## src/rtl/stage_sequencer.sv

```systemverilog
// Multi-cycle instruction stage sequencer with ready-handshake timeout.
// Optional stage skipping is selected by defining STAGE_SKIP_EN.
module stage_sequencer #(
  parameter int TIMEOUT = 15,
  parameter int CNT_W   = 16
) (
  input  logic             clock,
  input  logic             reset,
  input  logic [31:0]      instruction,
  input  logic             im_ready,
  input  logic             dm_ready,
  input  logic             halt,
  output logic             enable_fetch,
  output logic             enable_decode,
  output logic             enable_execute,
  output logic             enable_memaccess,
  output logic             enable_writeback,
  output logic [31:0]      present_instruction,
  output logic             do_dm_read,
  output logic             do_dm_write,
  output logic             do_reg_write,
  output logic             bus_error,
  output logic [CNT_W-1:0] retire_count
);

  localparam logic [5:0] OP_ADD   = 6'h00;
  localparam logic [5:0] OP_SUB   = 6'h01;
  localparam logic [5:0] OP_AND   = 6'h02;
  localparam logic [5:0] OP_OR    = 6'h03;
  localparam logic [5:0] OP_XOR   = 6'h04;
  localparam logic [5:0] OP_SRLI  = 6'h05;
  localparam logic [5:0] OP_SLLI  = 6'h06;
  localparam logic [5:0] OP_ROTRI = 6'h07;
  localparam logic [5:0] OP_ADDI  = 6'h08;
  localparam logic [5:0] OP_ORI   = 6'h09;
  localparam logic [5:0] OP_XORI  = 6'h0A;
  localparam logic [5:0] OP_MOVI  = 6'h0B;
  localparam logic [5:0] OP_LWI   = 6'h0C;
  localparam logic [5:0] OP_SWI   = 6'h0D;
  localparam logic [5:0] OP_TY_LS = 6'h0E;
  localparam logic [1:0] FN_LW    = 2'b00;
  localparam logic [1:0] FN_SW    = 2'b01;

  localparam logic [7:0] WAIT_MAX = 8'(TIMEOUT);

  typedef enum logic [2:0] {
    S_FETCH,
    S_DECODE,
    S_EXEC,
    S_MEM,
    S_WB,
    S_ERR
  } state_t;

  state_t     state;
  state_t     state_nxt;
  logic [7:0] wait_cnt;
  logic       mem_op;
  logic       rd_op;
  logic       wr_op;

  logic [5:0] op;
  logic [1:0] fn;
  logic       ls_lw;
  logic       ls_sw;
  logic       dec_mem;
  logic       dec_rd;
  logic       dec_wr;
  logic       wait_hit;
  logic       cnt_inc;
  logic       retire;
  state_t     after_exec;
  state_t     after_mem;

  // Opcode classification of the latched instruction
  always_comb begin
    op      = present_instruction[31:26];
    fn      = present_instruction[1:0];
    ls_lw   = (op == OP_TY_LS) && (fn == FN_LW);
    ls_sw   = (op == OP_TY_LS) && (fn == FN_SW);
    dec_mem = (op == OP_LWI) || (op == OP_SWI)
              || ls_lw || ls_sw;
    dec_rd  = (op == OP_LWI) || ls_lw;
    dec_wr  = ls_lw || (op inside {
      OP_ADD, OP_SUB, OP_AND, OP_OR, OP_XOR,
      OP_SRLI, OP_SLLI, OP_ROTRI, OP_ADDI,
      OP_ORI, OP_XORI, OP_MOVI, OP_LWI});
  end

  // Stage routing after EXEC and MEM
  always_comb begin
`ifdef STAGE_SKIP_EN
    after_exec = mem_op ? S_MEM
               : (wr_op ? S_WB : S_FETCH);
    after_mem  = wr_op ? S_WB : S_FETCH;
`else
    after_exec = S_MEM;
    after_mem  = S_WB;
`endif
  end

  // Next-state selection
  always_comb begin
    state_nxt = state;
    wait_hit  = (wait_cnt == WAIT_MAX);
    unique case (state)
      S_FETCH: begin
        if (!halt) begin
          if (im_ready)
            state_nxt = S_DECODE;
          else if (wait_hit)
            state_nxt = S_ERR;
        end
      end
      S_DECODE: state_nxt = S_EXEC;
      S_EXEC:   state_nxt = after_exec;
      S_MEM: begin
        if (!mem_op || dm_ready)
          state_nxt = after_mem;
        else if (wait_hit)
          state_nxt = S_ERR;
      end
      S_WB:     state_nxt = S_FETCH;
      S_ERR:    state_nxt = S_ERR;
      default:  state_nxt = S_ERR;
    endcase
  end

  // Moore stage enables and stage-qualified strobes
  always_comb begin
    enable_fetch     = 1'b0;
    enable_decode    = 1'b0;
    enable_execute   = 1'b0;
    enable_memaccess = 1'b0;
    enable_writeback = 1'b0;
    do_dm_read       = 1'b0;
    do_dm_write      = 1'b0;
    do_reg_write     = 1'b0;
    bus_error        = 1'b0;
    unique case (1'b1)
      state == S_FETCH:  enable_fetch = ~halt;
      state == S_DECODE: enable_decode = 1'b1;
      state == S_EXEC:   enable_execute = 1'b1;
      state == S_MEM: begin
        enable_memaccess = 1'b1;
        do_dm_read       = mem_op & rd_op;
        do_dm_write      = mem_op & ~rd_op;
      end
      state == S_WB: begin
        enable_writeback = 1'b1;
        do_reg_write     = wr_op;
      end
      state == S_ERR:    bus_error = 1'b1;
      default:           bus_error = 1'b1;
    endcase
  end

  // Wait counter and retire event conditions
  always_comb begin
    cnt_inc = ((state == S_FETCH) && !im_ready)
           || ((state == S_MEM) && mem_op
               && !dm_ready);
    retire  = (state_nxt == S_FETCH)
           && ((state == S_EXEC) || (state == S_MEM)
               || (state == S_WB));
  end

  // State register
  always_ff @(posedge clock or posedge reset) begin
    if (reset)
      state <= S_FETCH;
    else
      state <= state_nxt;
  end

  // Handshake wait counter
  always_ff @(posedge clock or posedge reset) begin
    if (reset)
      wait_cnt <= '0;
    else if (state_nxt != state)
      wait_cnt <= '0;
    else if ((state == S_FETCH) && halt)
      wait_cnt <= '0;
    else if (cnt_inc)
      wait_cnt <= wait_cnt + 8'd1;
  end

  // Instruction latch at fetch completion
  always_ff @(posedge clock or posedge reset) begin
    if (reset)
      present_instruction <= '0;
    else if ((state == S_FETCH) && !halt && im_ready)
      present_instruction <= instruction;
  end

  // Operation class registered in DECODE
  always_ff @(posedge clock or posedge reset) begin
    if (reset) begin
      mem_op <= 1'b0;
      rd_op  <= 1'b0;
      wr_op  <= 1'b0;
    end else if (state == S_DECODE) begin
      mem_op <= dec_mem;
      rd_op  <= dec_rd;
      wr_op  <= dec_wr;
    end
  end

  // Retired instruction counter
  always_ff @(posedge clock or posedge reset) begin
    if (reset)
      retire_count <= '0;
    else if (retire)
      retire_count <= retire_count + 1'b1;
  end

endmodule
```

## config.mk

```make
export PLATFORM = ihp-sg13g2
export DESIGN_NAME = stage_sequencer
export DESIGN_NICKNAME = d
export VERILOG_FILES = /design/src/rtl/stage_sequencer.sv
export SDC_FILE = /design/constraint.sdc
export NUM_CORES = 1
export LEC_CHECK = 0
export BUFFER_PORTS_ARGS = -buffer_cell sg13g2_buf_4
export CAP_MARGIN = 10
export CELL_PAD_IN_SITES_DETAIL_PLACEMENT = 1
export CELL_PAD_IN_SITES_GLOBAL_PLACEMENT = 1
export CORE_ASPECT_RATIO = 1.5
export CORE_MARGIN = 24
export CORE_UTILIZATION = 38
export DETAILED_ROUTE_END_ITERATION = 16
export MAX_ROUTING_LAYER = Metal4
export PLACE_DENSITY = 0.8
export SLEW_MARGIN = 20
export SYNTH_ARGS = -nofsm -noshare
export SYNTH_HDL_FRONTEND = slang
export SYNTH_SLANG_ARGS = --single-unit
```

## constraint.sdc

```tcl
create_clock -name clock -period 1.6 [get_ports clock]
set_clock_uncertainty 0.05 [all_clocks]
set_input_delay 0.32 -clock clock [delete_from_list [all_inputs] [get_ports clock]]
set_output_delay 0.32 -clock clock [all_outputs]
set_load 0.03 [all_outputs]
```

==> results of run 1 <==
## area by class of cell
class / count / area [um^2]
Clock buffer: 17 / 392
Clock inverter: 2 / 10.9
Fill cell: 793 / 5940
Inverter: 8 / 45.4
Multi-Input combinational cell: 146 / 1830
Sequential cell: 62 / 3040
Timing Repair Buffer: 118 / 1550
## cells in the final DEF, fill, tap and decap left out, drive strengths merged
cell type  Yosys  routed
mux2          32      32
a21o           4       4
buf           11     135
a21oi          2       2
nor2           3       3
and4           5       5
nand2b         1       1
xor2           3       3
or3            7       7
or2            1       1
dfrbpq        62      62
nand3         11      11
inv            8      10
a221oi         8       8
o21ai         15      15
xnor2         13      13
nand4          5       5
nor2b          2       2
and2           9       9
nor3           2       2
nand2         16      16
nor4           3       3
a22oi          1       1
and3           1       1
or4            2       2
## critical path: cells and delay by family (launching register included)
family,cells,cell delay [ns]
flip-flops,1,0.21
AND/OR/NAND/NOR,3,0.46
buffers and inverters,1,0.11
## flip-flops by register name (all words and copies together) (netlist names)
register / flops
wr_op: 1
state: 3
mem_op: 1
rd_op: 1
wait_cnt: 8
retire_count: 16
present_instruction: 32
## how the worst min path moves through the flow
stage / cells after the start / endpoint / startpoint
floorplan: 2 / rd_op / rd_op
global placement: 1 / retire_count[15] / retire_count[15]
detailed placement: 1 / retire_count[15] / retire_count[15]
CTS: 2 / present_instruction[22] / instruction[22]
global route: 2 / present_instruction[22] / instruction[22]
finish: 2 / present_instruction[29] / instruction[29]
## timing repair
item                       in CTS  in global routing
gates resized for setup         0                  1
setup buffers                   0                  0
hold buffers                    0                  0
setup endpoints to repair       0                  1
## metal layers
layer   share of wire  track usage
Metal2           0.58        0.156
Metal4          0.012            0
Metal5              0            -
Metal3           0.40       0.0835
## metrics by stage
stage                     utilization  total power (W)  instances
after CTS                       0.536          0.00352        353
after global routing            0.536          0.00359        353
after detailed placement        0.504          0.00234        334
after floorplan                     -          0.00223        227
final                           0.536          0.00349        353
after global placement          0.504          0.00233        334
## logic make-up (layout without fill, tap and decap cells)
kind of cell / Yosys count / count (layout)
compound gates: 30 / 30
xor+xnor: 16 / 16
buf+inv: 19 / 145
flops: 62 / 62
mux: 32 / 32
simple gates: 68 / 68
## report_power, final
part	switching [W]	internal, W	total [W]
clock network	0.000416	0.000755	0.00117
registers	0.0000182	0.00213	0.00215
logic	0.0000739	0.0000909	0.000165
total	0.000508	0.00298	0.00349
==> summary.md, run 1 <==
| Metric | Value |
|---|---|
| Share of cells above drive strength 1 | 0.331 |
| First-pass GRT wire length | 16700 um |
| GP Congestion | 0.647 |
| Num CTS Buffers | 17 |
| Unrepaired setup endpoints after global routing | false |
| Drt pass-1 iters | 4 |
| Warnings from Yosys | 1 |
| Core footprint | 12800 um^2 |
| Slew Viols, Final | 0 |
| Vias in the first global route | 2259 |
| Syn nets | 264 |
| Die Span X | 142 um |
| Via count | 2075 |
| Starting density of the core | 0.396 |
| GRT Overall Usage | 0.0800 |
| H-tree depth | 4 |
| CP startpoint | state[0] |
| Antenna violations before repair | 0 |
| Crit Reg-Reg Endpoint | retire_count[15] |
| Failing checks | fanout limit |
| WP data arrival | 1.10 ns |
| Die ar. | 27000 um^2 |
| Data required, critical path | 1.23 ns |
| Register bit total from synthesis | 62 |
| Post-DP HPWL | 9090 um |
| Top area cells in the synthesized netlist | dfrbpq_1 60%, mux2_1 11%, xnor2_1 3.7% |
| Iter 0 DRT Violations | 82 |
| Most frequent cell after synthesis | dfrbpq_1 |
| Routed len/inst | 31.3 um |
| Grt total ovfl | 0 |
| I/O pins | 94 |
| Final period utilization | 0.922 |
| FP Rows | 36 |
| Cell Area, Synth | 5070 um^2 |
| Mux cell area share after synthesis | 0.114 |
| Min-Delay Path Class | in -> reg |
| Crit-path max FO | 5 |
| Num tapcells | 0 |
| CP max stage cell | dfrbpq_1 |
| Area leader, netlist | dfrbpq_1 |
| Crit path largest cell delay | 0.21 ns |
| Outcome | finished with violations |
| Hold slack | 0.132 ns |
| Clk buf depth | 2 |
| Synth cell count leaders | 62 x dfrbpq_1, 32 x mux2_1, 15 x nand2_1, 15 x o21ai_1, 13 x xnor2_1 |
| Final worst slack | 0.125 ns |
| Metal4 wire len | 132 um |
| Placed Area | 6460 um^2 |
| Placement Setup Slack | 0.260 ns |
| Routed wire length | 11100 um |
| Number of distinct library cells after synthesis | 31 |
| Most used DFF post-synth | dfrbpq_1 |
| Skew-Pair Late Insertion Delay | 0.33 ns |
| Design Area, Final | 6860 um^2 |
| Main combinational cell family by area after synthesis | simple AND/OR/NAND/NOR gates |
| LEAKAGE | 398 nW |
| Cells on worst reg2reg path | 5 |
| Slew @ Worst Pin | 0.232 ns |
| Setup violations, final | 0 |
| WL Metal3 | 4470 um |
| Power Density | 508 nW/um^2 |
| Mapped Cells | 227 |
| Max-fanout violation count | 1 |
| Post-synthesis simple-gate area fraction | 0.134 |
| Die Height | 190 um |
| TNS Setup | 0 ns |
| Clock root buffer | buf_4 |
| Remaining DRCs | 0 |
| Routed Metal2 length | 6460 um |
| CP Cell Sequence | nor2_1 -> and2_2 -> and2_1 -> buf_4 |
| Reg2reg setup slack | 0.29 ns |
| Number of hold-slack violations in the final timing report | 0 |
| Port buffer count | 93 |
| Startpoint types | register |
| Compound-Gate Fraction of Synth Area | 0.0665 |
| Worst Setup EP | do_reg_write |
| Largest net degree at the start of global routing | 17 |
| CTS tree | done |
| Post-DRT Antenna Nets | 0 |
| # diodes | 0 |
| Vias per cell | 5.88 |
| Post-Syn Area per Cell | 22.4 um^2 |
| Peak Freq | 678 MHz |
| Rel. slew slack | 0.908 |
| Worst flop-to-flop path startpoint | state[2] |
| Sequential area share after synthesis | 0.599 |
| Worst VDD drop | 4.73 mV |
| Total of max-cap violations | 0 |
| Period minus WS final | 1.47 ns |
| Critical setup path kind | reg -> out |
| XOR/XNOR Fraction of Synth Area | 0.0458 |
| Clock slew at reported path FFs | 0.03 ns |
| P&R area growth vs syn | 35.2% |
| Post-synth top area share | 0.599 |
| Sink Count | 62 |
| Crit end category | output pin |
| Net count, final | 390 |
Note: power is estimated with default switching activity, not from simulation.
==> run 2: changes to the inputs <==
- CORE_ASPECT_RATIO: 1.5 -> 1.2
==> run 2 against run 1 <==
- global-route usage increased by 0.35 points
- first-iteration DRC count decreased by 3.7%
- hold slack got worse by 0.0034 ns
- wire length increased by 2.9%
- the run still ends with fanout limit unresolved
- die area decreased by 0.67%
- sequential power about the same
- fmax decreased by 1.5%
- core utilization increased by 0.52 points
==> summary.md, run 2 (synthesis results as in run 1) <==
| Metric | Value |
|---|---|
| Crit end category | output pin |
| Post-DRT Antenna Nets | 0 (unchanged) |
| Die ar. | 26800 um^2 (-0.67%) |
| # diodes | 0 (unchanged) |
| Peak Freq | 668 MHz (-1.5%) |
| Slew @ Worst Pin | 0.231 ns (-0.000515 ns) |
| Die Span X | 153 um (+7.8%) |
| Period minus WS final | 1.50 ns (+0.0225 ns) |
| Critical setup path kind | reg -> out |
| Final cell count without fillers | 355 (+0.57%) |
| Drt pass-1 iters | 4 (unchanged) |
| Min-Delay Path Class | in -> reg |
| WL Metal3 | 5030 um (+13%) |
| Worst VDD drop | 7.69 mV (+62%) |
| H-tree depth | 4 (unchanged) |
| Grt total ovfl | 0 (unchanged) |
| Setup violations, final | 0 (unchanged) |
| Iter 0 DRT Violations | 79 (-3.7%) |
| Data required, critical path | 1.23 ns (about the same) |
| Reg power frac | 0.614 (-0.003) |
| Largest register by flop count | present_instruction |
| Sink Count | 62 (unchanged) |
| FP Rows | 32 (-11%) |
| I/O pins | 94 (unchanged) |
| Final Power | 0.00350 W (+0.51%) |
| Final worst slack | 0.103 ns (-0.0225 ns) |
| Final period utilization | 0.936 (+0.0141) |
| Clock slew at reported path FFs | 0.03 ns (about the same) |
| Clock root buffer | buf_4 |
| Regs by FF count | present_instruction: 32 flops, retire_count: 16 flops, wait_cnt: 8 flops |
| Placement Setup Slack | 0.278 ns (+0.0182 ns) |
| Num CTS Buffers | 17 (unchanged) |
| Power Density | 509 nW/um^2 (+0.22%) |
| Metal4 wire len | 72 um (-45%) |
| Total of max-cap violations | 0 (unchanged) |
| Rel. slew slack | 0.908 (about the same) |
| Outcome | finished with violations |
| Num tapcells | 0 (unchanged) |
| Dpl cells | 335 (+0.30%) |
| Failing checks | fanout limit |
| Slew Viols, Final | 0 (unchanged) |
| Clk buf depth | 2 (unchanged) |
| Remaining DRCs | 0 (unchanged) |
| Port buffer count | 93 (unchanged) |
| Max-fanout violation count | 1 (unchanged) |
| WP data arrival | 1.13 ns (+0.03 ns) |
| LEAKAGE | 387 nW (-2.8%) |
| Commonest non-fill, non-tap cell in the layout | buf_4 |
| GP Congestion | 0.674 (+4.1%) |
| P&R area growth vs syn | 35.6% |
| Crit-path max FO | 8 (+3) |
| Largest net degree at the start of global routing | 17 (unchanged) |
| Number of hold-slack violations in the final timing report | 0 (unchanged) |
| Die Height | 175 um (-7.9%) |
| Starting density of the core | 0.399 (+0.00272) |
| Clock group share of total power | 0.339 (+0.003) |
| TNS Setup | 0 ns (unchanged) |
| Sw Pwr | 0.000524 W (+3.2%) |
| Most frequent cells in the layout | 95 x buf_4, 61 x dfrbpq_1, 32 x mux2_1 |
| Share of cells above drive strength 1 | 0.346 (+0.0150) |
| GRT Overall Usage | 0.0836 (+0.00355) |
| DR top layer | Metal4 |
| Combinational power share | 0.047 (about the same) |
| Vias in the first global route | 2362 (+4.6%) |
| Routed len/inst | 32.1 um (+2.3%) |
| Vias per cell | 6.00 (+2.1%) |
| Post-DP HPWL | 9080 um (-0.18%) |
| Core footprint | 12700 um^2 (-0.68%) |
| Cts hold-fix bufs | 0 (unchanged) |
| Switch share | 0.150 (+0.00386) |
| Antenna violations before repair | 0 (unchanged) |
| Routed Metal2 length | 6270 um (-2.8%) |
| Max reg flops | 32 (unchanged) |
| Routed wire length | 11400 um (+2.9%) |
| Startpoint types | register |
| Skew-Pair Late Insertion Delay | 0.33 ns (about the same) |
| First-pass GRT wire length | 17400 um (+4.2%) |
| Internal | 0.00298 W (about the same) |
| Via count | 2131 (+2.7%) |
| CTS tree | done |
| Net count, final | 392 (+0.51%) |
## run 2: cell count changes in the layout (fill, tap and decap cells not counted)
cell	change
buf_2	+6
buf_1	-3
buf_4	-1
dfrbpq_1	-1
dfrbpq_2	+1
## run 2: routing by layer
metal	up-vias	track usage
Metal2	987	0.150
Metal4	0	0
Metal5	-	-
Metal1	1122	-
Metal3	22	0.0968
## run 2: final timing paths
kind	start	end	slack (ns)	depth (start not counted)
setup / recovery	state[2]	do_dm_write	0.10	6
hold / removal	instruction[16]	present_instruction[16]	0.13	2
setup reg to reg	state[0]	wait_cnt[1]	0.31	6
hold reg to reg	retire_count[15]	retire_count[15]	0.24	1
max in group asynchronous	reset	state[2]	0.83	4
min in group asynchronous	reset	present_instruction[16]	0.21	2
## run 2: worst max-delay path: stages (launching register included)
cell and delay (ns):
dfrbpq_2 0.21, buf_4 0.10, nor2b_1 0.09, and2_2 0.15, nand2_1 0.06, nor2_1 0.07, buf_4 0.12
## run 2: through the flow
step,utilization,hold WS (ns),cell area (um^2)
CTS,0.540,0.111,6870
global route,0.541,0.0986,6880
finish,0.541,0.128,6880
floorplan,-,0.222,5080
global placement,0.508,0.225,6460
detailed placement,0.508,0.239,6460
## run 2: what timing repair did
action / 4_1_cts / 5_1_grt
setup buffers: 0 / 1
gates resized for setup: 1 / 2
endpoints found under the hold margin: 0 / 0
pin swaps: 0 / 0
endpoints found under the setup margin: 1 / 4
## run 2: area by class of cell
type	count	area, um^2
Multi-Input combinational cell	146	1830
Fill cell	806	5830
Sequential cell	62	3040
Clock inverter	2	10.9
Clock buffer	17	392
Timing Repair Buffer	120	1560
Inverter	8	45.4
## run 2: power groups by stage
| stage | Combinational [W] | Sequential [W] | Clock (W) |
|---|---|---|---|
| finish | 0.000166 | 0.00215 | 0.00119 |
| global route | 0.000177 | 0.00215 | 0.00129 |
| CTS | 0.000169 | 0.00215 | 0.00122 |
| detailed placement | 0.000168 | 0.00217 | 0 |
| global placement | 0.000164 | 0.00217 | 0 |
| floorplan | 0.0000352 | 0.00219 | 0 |
==> run 3: changes to the inputs <==
- RECOVER_POWER: default -> 50
- clock period: 1.6 -> 1.3 ns (I/O delays scaled with it)
==> run 3 against run 2 <==
- the flow finishes with violations (fanout limit, setup timing)
- wire length rose by 6.6%
- total power rose by 23%
- flip-flop and latch count did not move
- first-iteration DRC count rose by 24%
- sequential power rose by 23%
- cell area rose by 5.4%
- die area did not move
- largest cell class unchanged
==> summary.md, run 3 (synthesis results as in run 1) <==
| Metric | Value |
|---|---|
| P&R area growth vs syn | 42.9% |
| FP Rows | 32 (unchanged) |
| Final cell count without fillers | 383 (+7.9%) |
| Remaining DRCs | 0 (unchanged) |
| Reg2reg setup slack | -0.02 ns (-0.33 ns) |
| First-pass GRT wire length | 17900 um (+2.7%) |
| Max reg flops | 32 (unchanged) |
| Cells on worst reg2reg path | 8 (+2) |
| Grt total ovfl | 0 (unchanged) |
| Period minus WS final | 1.33 ns |
| Clk buf depth | 2 (unchanged) |
| H-tree depth | 4 (unchanged) |
| Min-Delay Path Class | in -> reg |
| Crit end category | output pin |
| Unrepaired setup endpoints after global routing | true |
| Vias in the first global route | 2421 (+2.5%) |
| Via count | 2239 (+5.1%) |
| Slew Viols, Final | 0 (unchanged) |
| Outcome | finished with violations |
| Iter 0 DRT Violations | 98 (+24%) |
| Largest register by flop count | present_instruction |
| Routed len/inst | 31.7 um (-1.2%) |
| Cts hold-fix bufs | 0 (unchanged) |
| Starting density of the core | 0.399 (unchanged) |
| Max-fanout violation count | 1 (unchanged) |
| I/O pins | 94 (unchanged) |
| Setup violations, final | 7 (+7) |
| Skew-Pair Late Insertion Delay | 0.33 ns (about the same) |
| Die Span X | 153 um (unchanged) |
| CP Depth | 4 (-2) |
| Peak Freq | 754 MHz |
| Final worst slack | -0.0255 ns (-0.128 ns) |
| Die Height | 175 um (unchanged) |
| Data required, critical path | 0.99 ns (-0.24 ns) |
| GP Congestion | 0.691 (+2.6%) |
| Commonest non-fill, non-tap cell in the layout | buf_4 |
| Die ar. | 26800 um^2 (unchanged) |
| Power Density | 594 nW/um^2 (+17%) |
| Buf/Inv on CP | 2 (unchanged) |
| Clock root buffer | buf_4 |
| Final design utilization | 0.570 (+0.0291) |
| Net count, final | 420 (+7.1%) |
| Antenna violations before repair | 0 (unchanged) |
| Routed wire length | 12100 um (+6.6%) |
| CTS tree | done |
| Critical setup path kind | reg -> out |
| Crit path max-delay family | simple AND/OR/NAND/NOR gates |
| Core footprint | 12700 um^2 (unchanged) |
| Most frequent cells in the layout | 86 x buf_4, 59 x dfrbpq_1, 38 x buf_1 |
| Vias per cell | 5.85 (-2.6%) |
| CP max stage cell | dfrbpq_2 |
| Hold path startpoint | instruction[29] |
| Slew @ Worst Pin | 0.218 ns (-0.0133 ns) |
| Worst hold path depth | 2 (unchanged) |
| CP Cell Sequence | buf_8 -> and2_2 -> and3_1 -> buf_8 |
| WP data arrival | 1.02 ns (-0.11 ns) |
| Share of cells above drive strength 1 | 0.373 (+0.0269) |
| # diodes | 0 (unchanged) |
| Sink Count | 62 (unchanged) |
| Failing checks | fanout limit, setup timing |
| Clock slew at reported path FFs | 0.03 ns (about the same) |
| Total of max-cap violations | 0 (unchanged) |
| Worst flop-to-flop path startpoint | state[1] |
| Drt pass-1 iters | 4 (unchanged) |
| Worst VDD drop | 7.43 mV (-3.4%) |
| Num CTS Buffers | 17 (unchanged) |
| Hold Path End | present_instruction[29] |
| Regs by FF count | present_instruction: 32 flops, retire_count: 16 flops, wait_cnt: 8 flops |
| Rel. slew slack | 0.913 (+0.00531) |
| Crit Reg-Reg Endpoint | wait_cnt[2] |
| Dpl cells | 338 (+0.90%) |
| GRT Overall Usage | 0.0855 (+0.00189) |
| Crit path largest cell delay | 0.24 ns (+0.03 ns) |
| Post-DRT Antenna Nets | 0 (unchanged) |
| Port buffer count | 93 (unchanged) |
| Final period utilization | 1.02 |
| Num tapcells | 0 (unchanged) |
| Crit-path max FO | 6 (-2) |
| LEAKAGE | 372 nW (-3.9%) |
| Largest net degree at the start of global routing | 17 (unchanged) |
| Post-DP HPWL | 9420 um (+3.8%) |
| Crit path top cell by count | buf_8 |
| Startpoint types | register |
| Number of hold-slack violations in the final timing report | 0 (unchanged) |
## run 3: what timing repair did
action	4_1_cts	5_1_grt
resized for setup	18	21
cloned	0	0
pin swaps	1	9
hold endpoints to repair	0	0
setup buffers	9	19
setup endpoints to repair	8	20
## run 3: through the flow
| step | hold WS (ns) | cell area, um^2 | setup WS (ns) | TNS (ns) | power [W] |
|---|---|---|---|---|---|
| floorplan | 0.222 | 5080 | 0.0375 | 0 | 0.00274 |
| global placement | 0.226 | 6490 | 0.0897 | 0 | 0.00287 |
| detailed placement | 0.238 | 6490 | 0.0676 | 0 | 0.00288 |
| CTS | 0.0539 | 7030 | -0.0535 | -0.130 | 0.00435 |
| global route | 0.0322 | 7250 | -0.122 | -1.29 | 0.00445 |
| finish | 0.0731 | 7250 | -0.0255 | -0.0969 | 0.00430 |
## run 3: how the worst max path moves through the flow
stage             start                endpoint
2_1_floorplan  state[1]  present_instruction[1]
3_5_place_dp   state[2]        retire_count[12]
4_1_cts        state[0]              do_dm_read
5_1_grt        state[1]             do_dm_write
3_3_place_gp   state[2]        retire_count[15]
6_report       state[1]              do_dm_read
## run 3: cell type report
class                      count  area (um^2)
clock buffer                  17          392
clock inverter                 2         10.9
fill                         777         5460
inverter                       8         47.2
multi-input combinational    146         1860
sequential                    62         3040
timing repair buffer         148         1900
## run 3: per-layer routing
layer	routed length, um	global-route usage	vias to the layer above	share of wire
Metal4	53	0	0	0.0044
Metal3	5270	0.0964	15	0.43
Metal5	0	-	-	0
Metal1	-	-	1173	-
Metal2	6810	0.157	1051	0.56
## run 3: report_power, final
part / internal (W) / switching (W) / total (W)
clock network: 0.000929 / 0.000527 / 0.00146
registers: 0.00262 / 0.0000235 / 0.00265
logic: 0.000110 / 0.0000917 / 0.000201
total: 0.00366 / 0.000643 / 0.00430
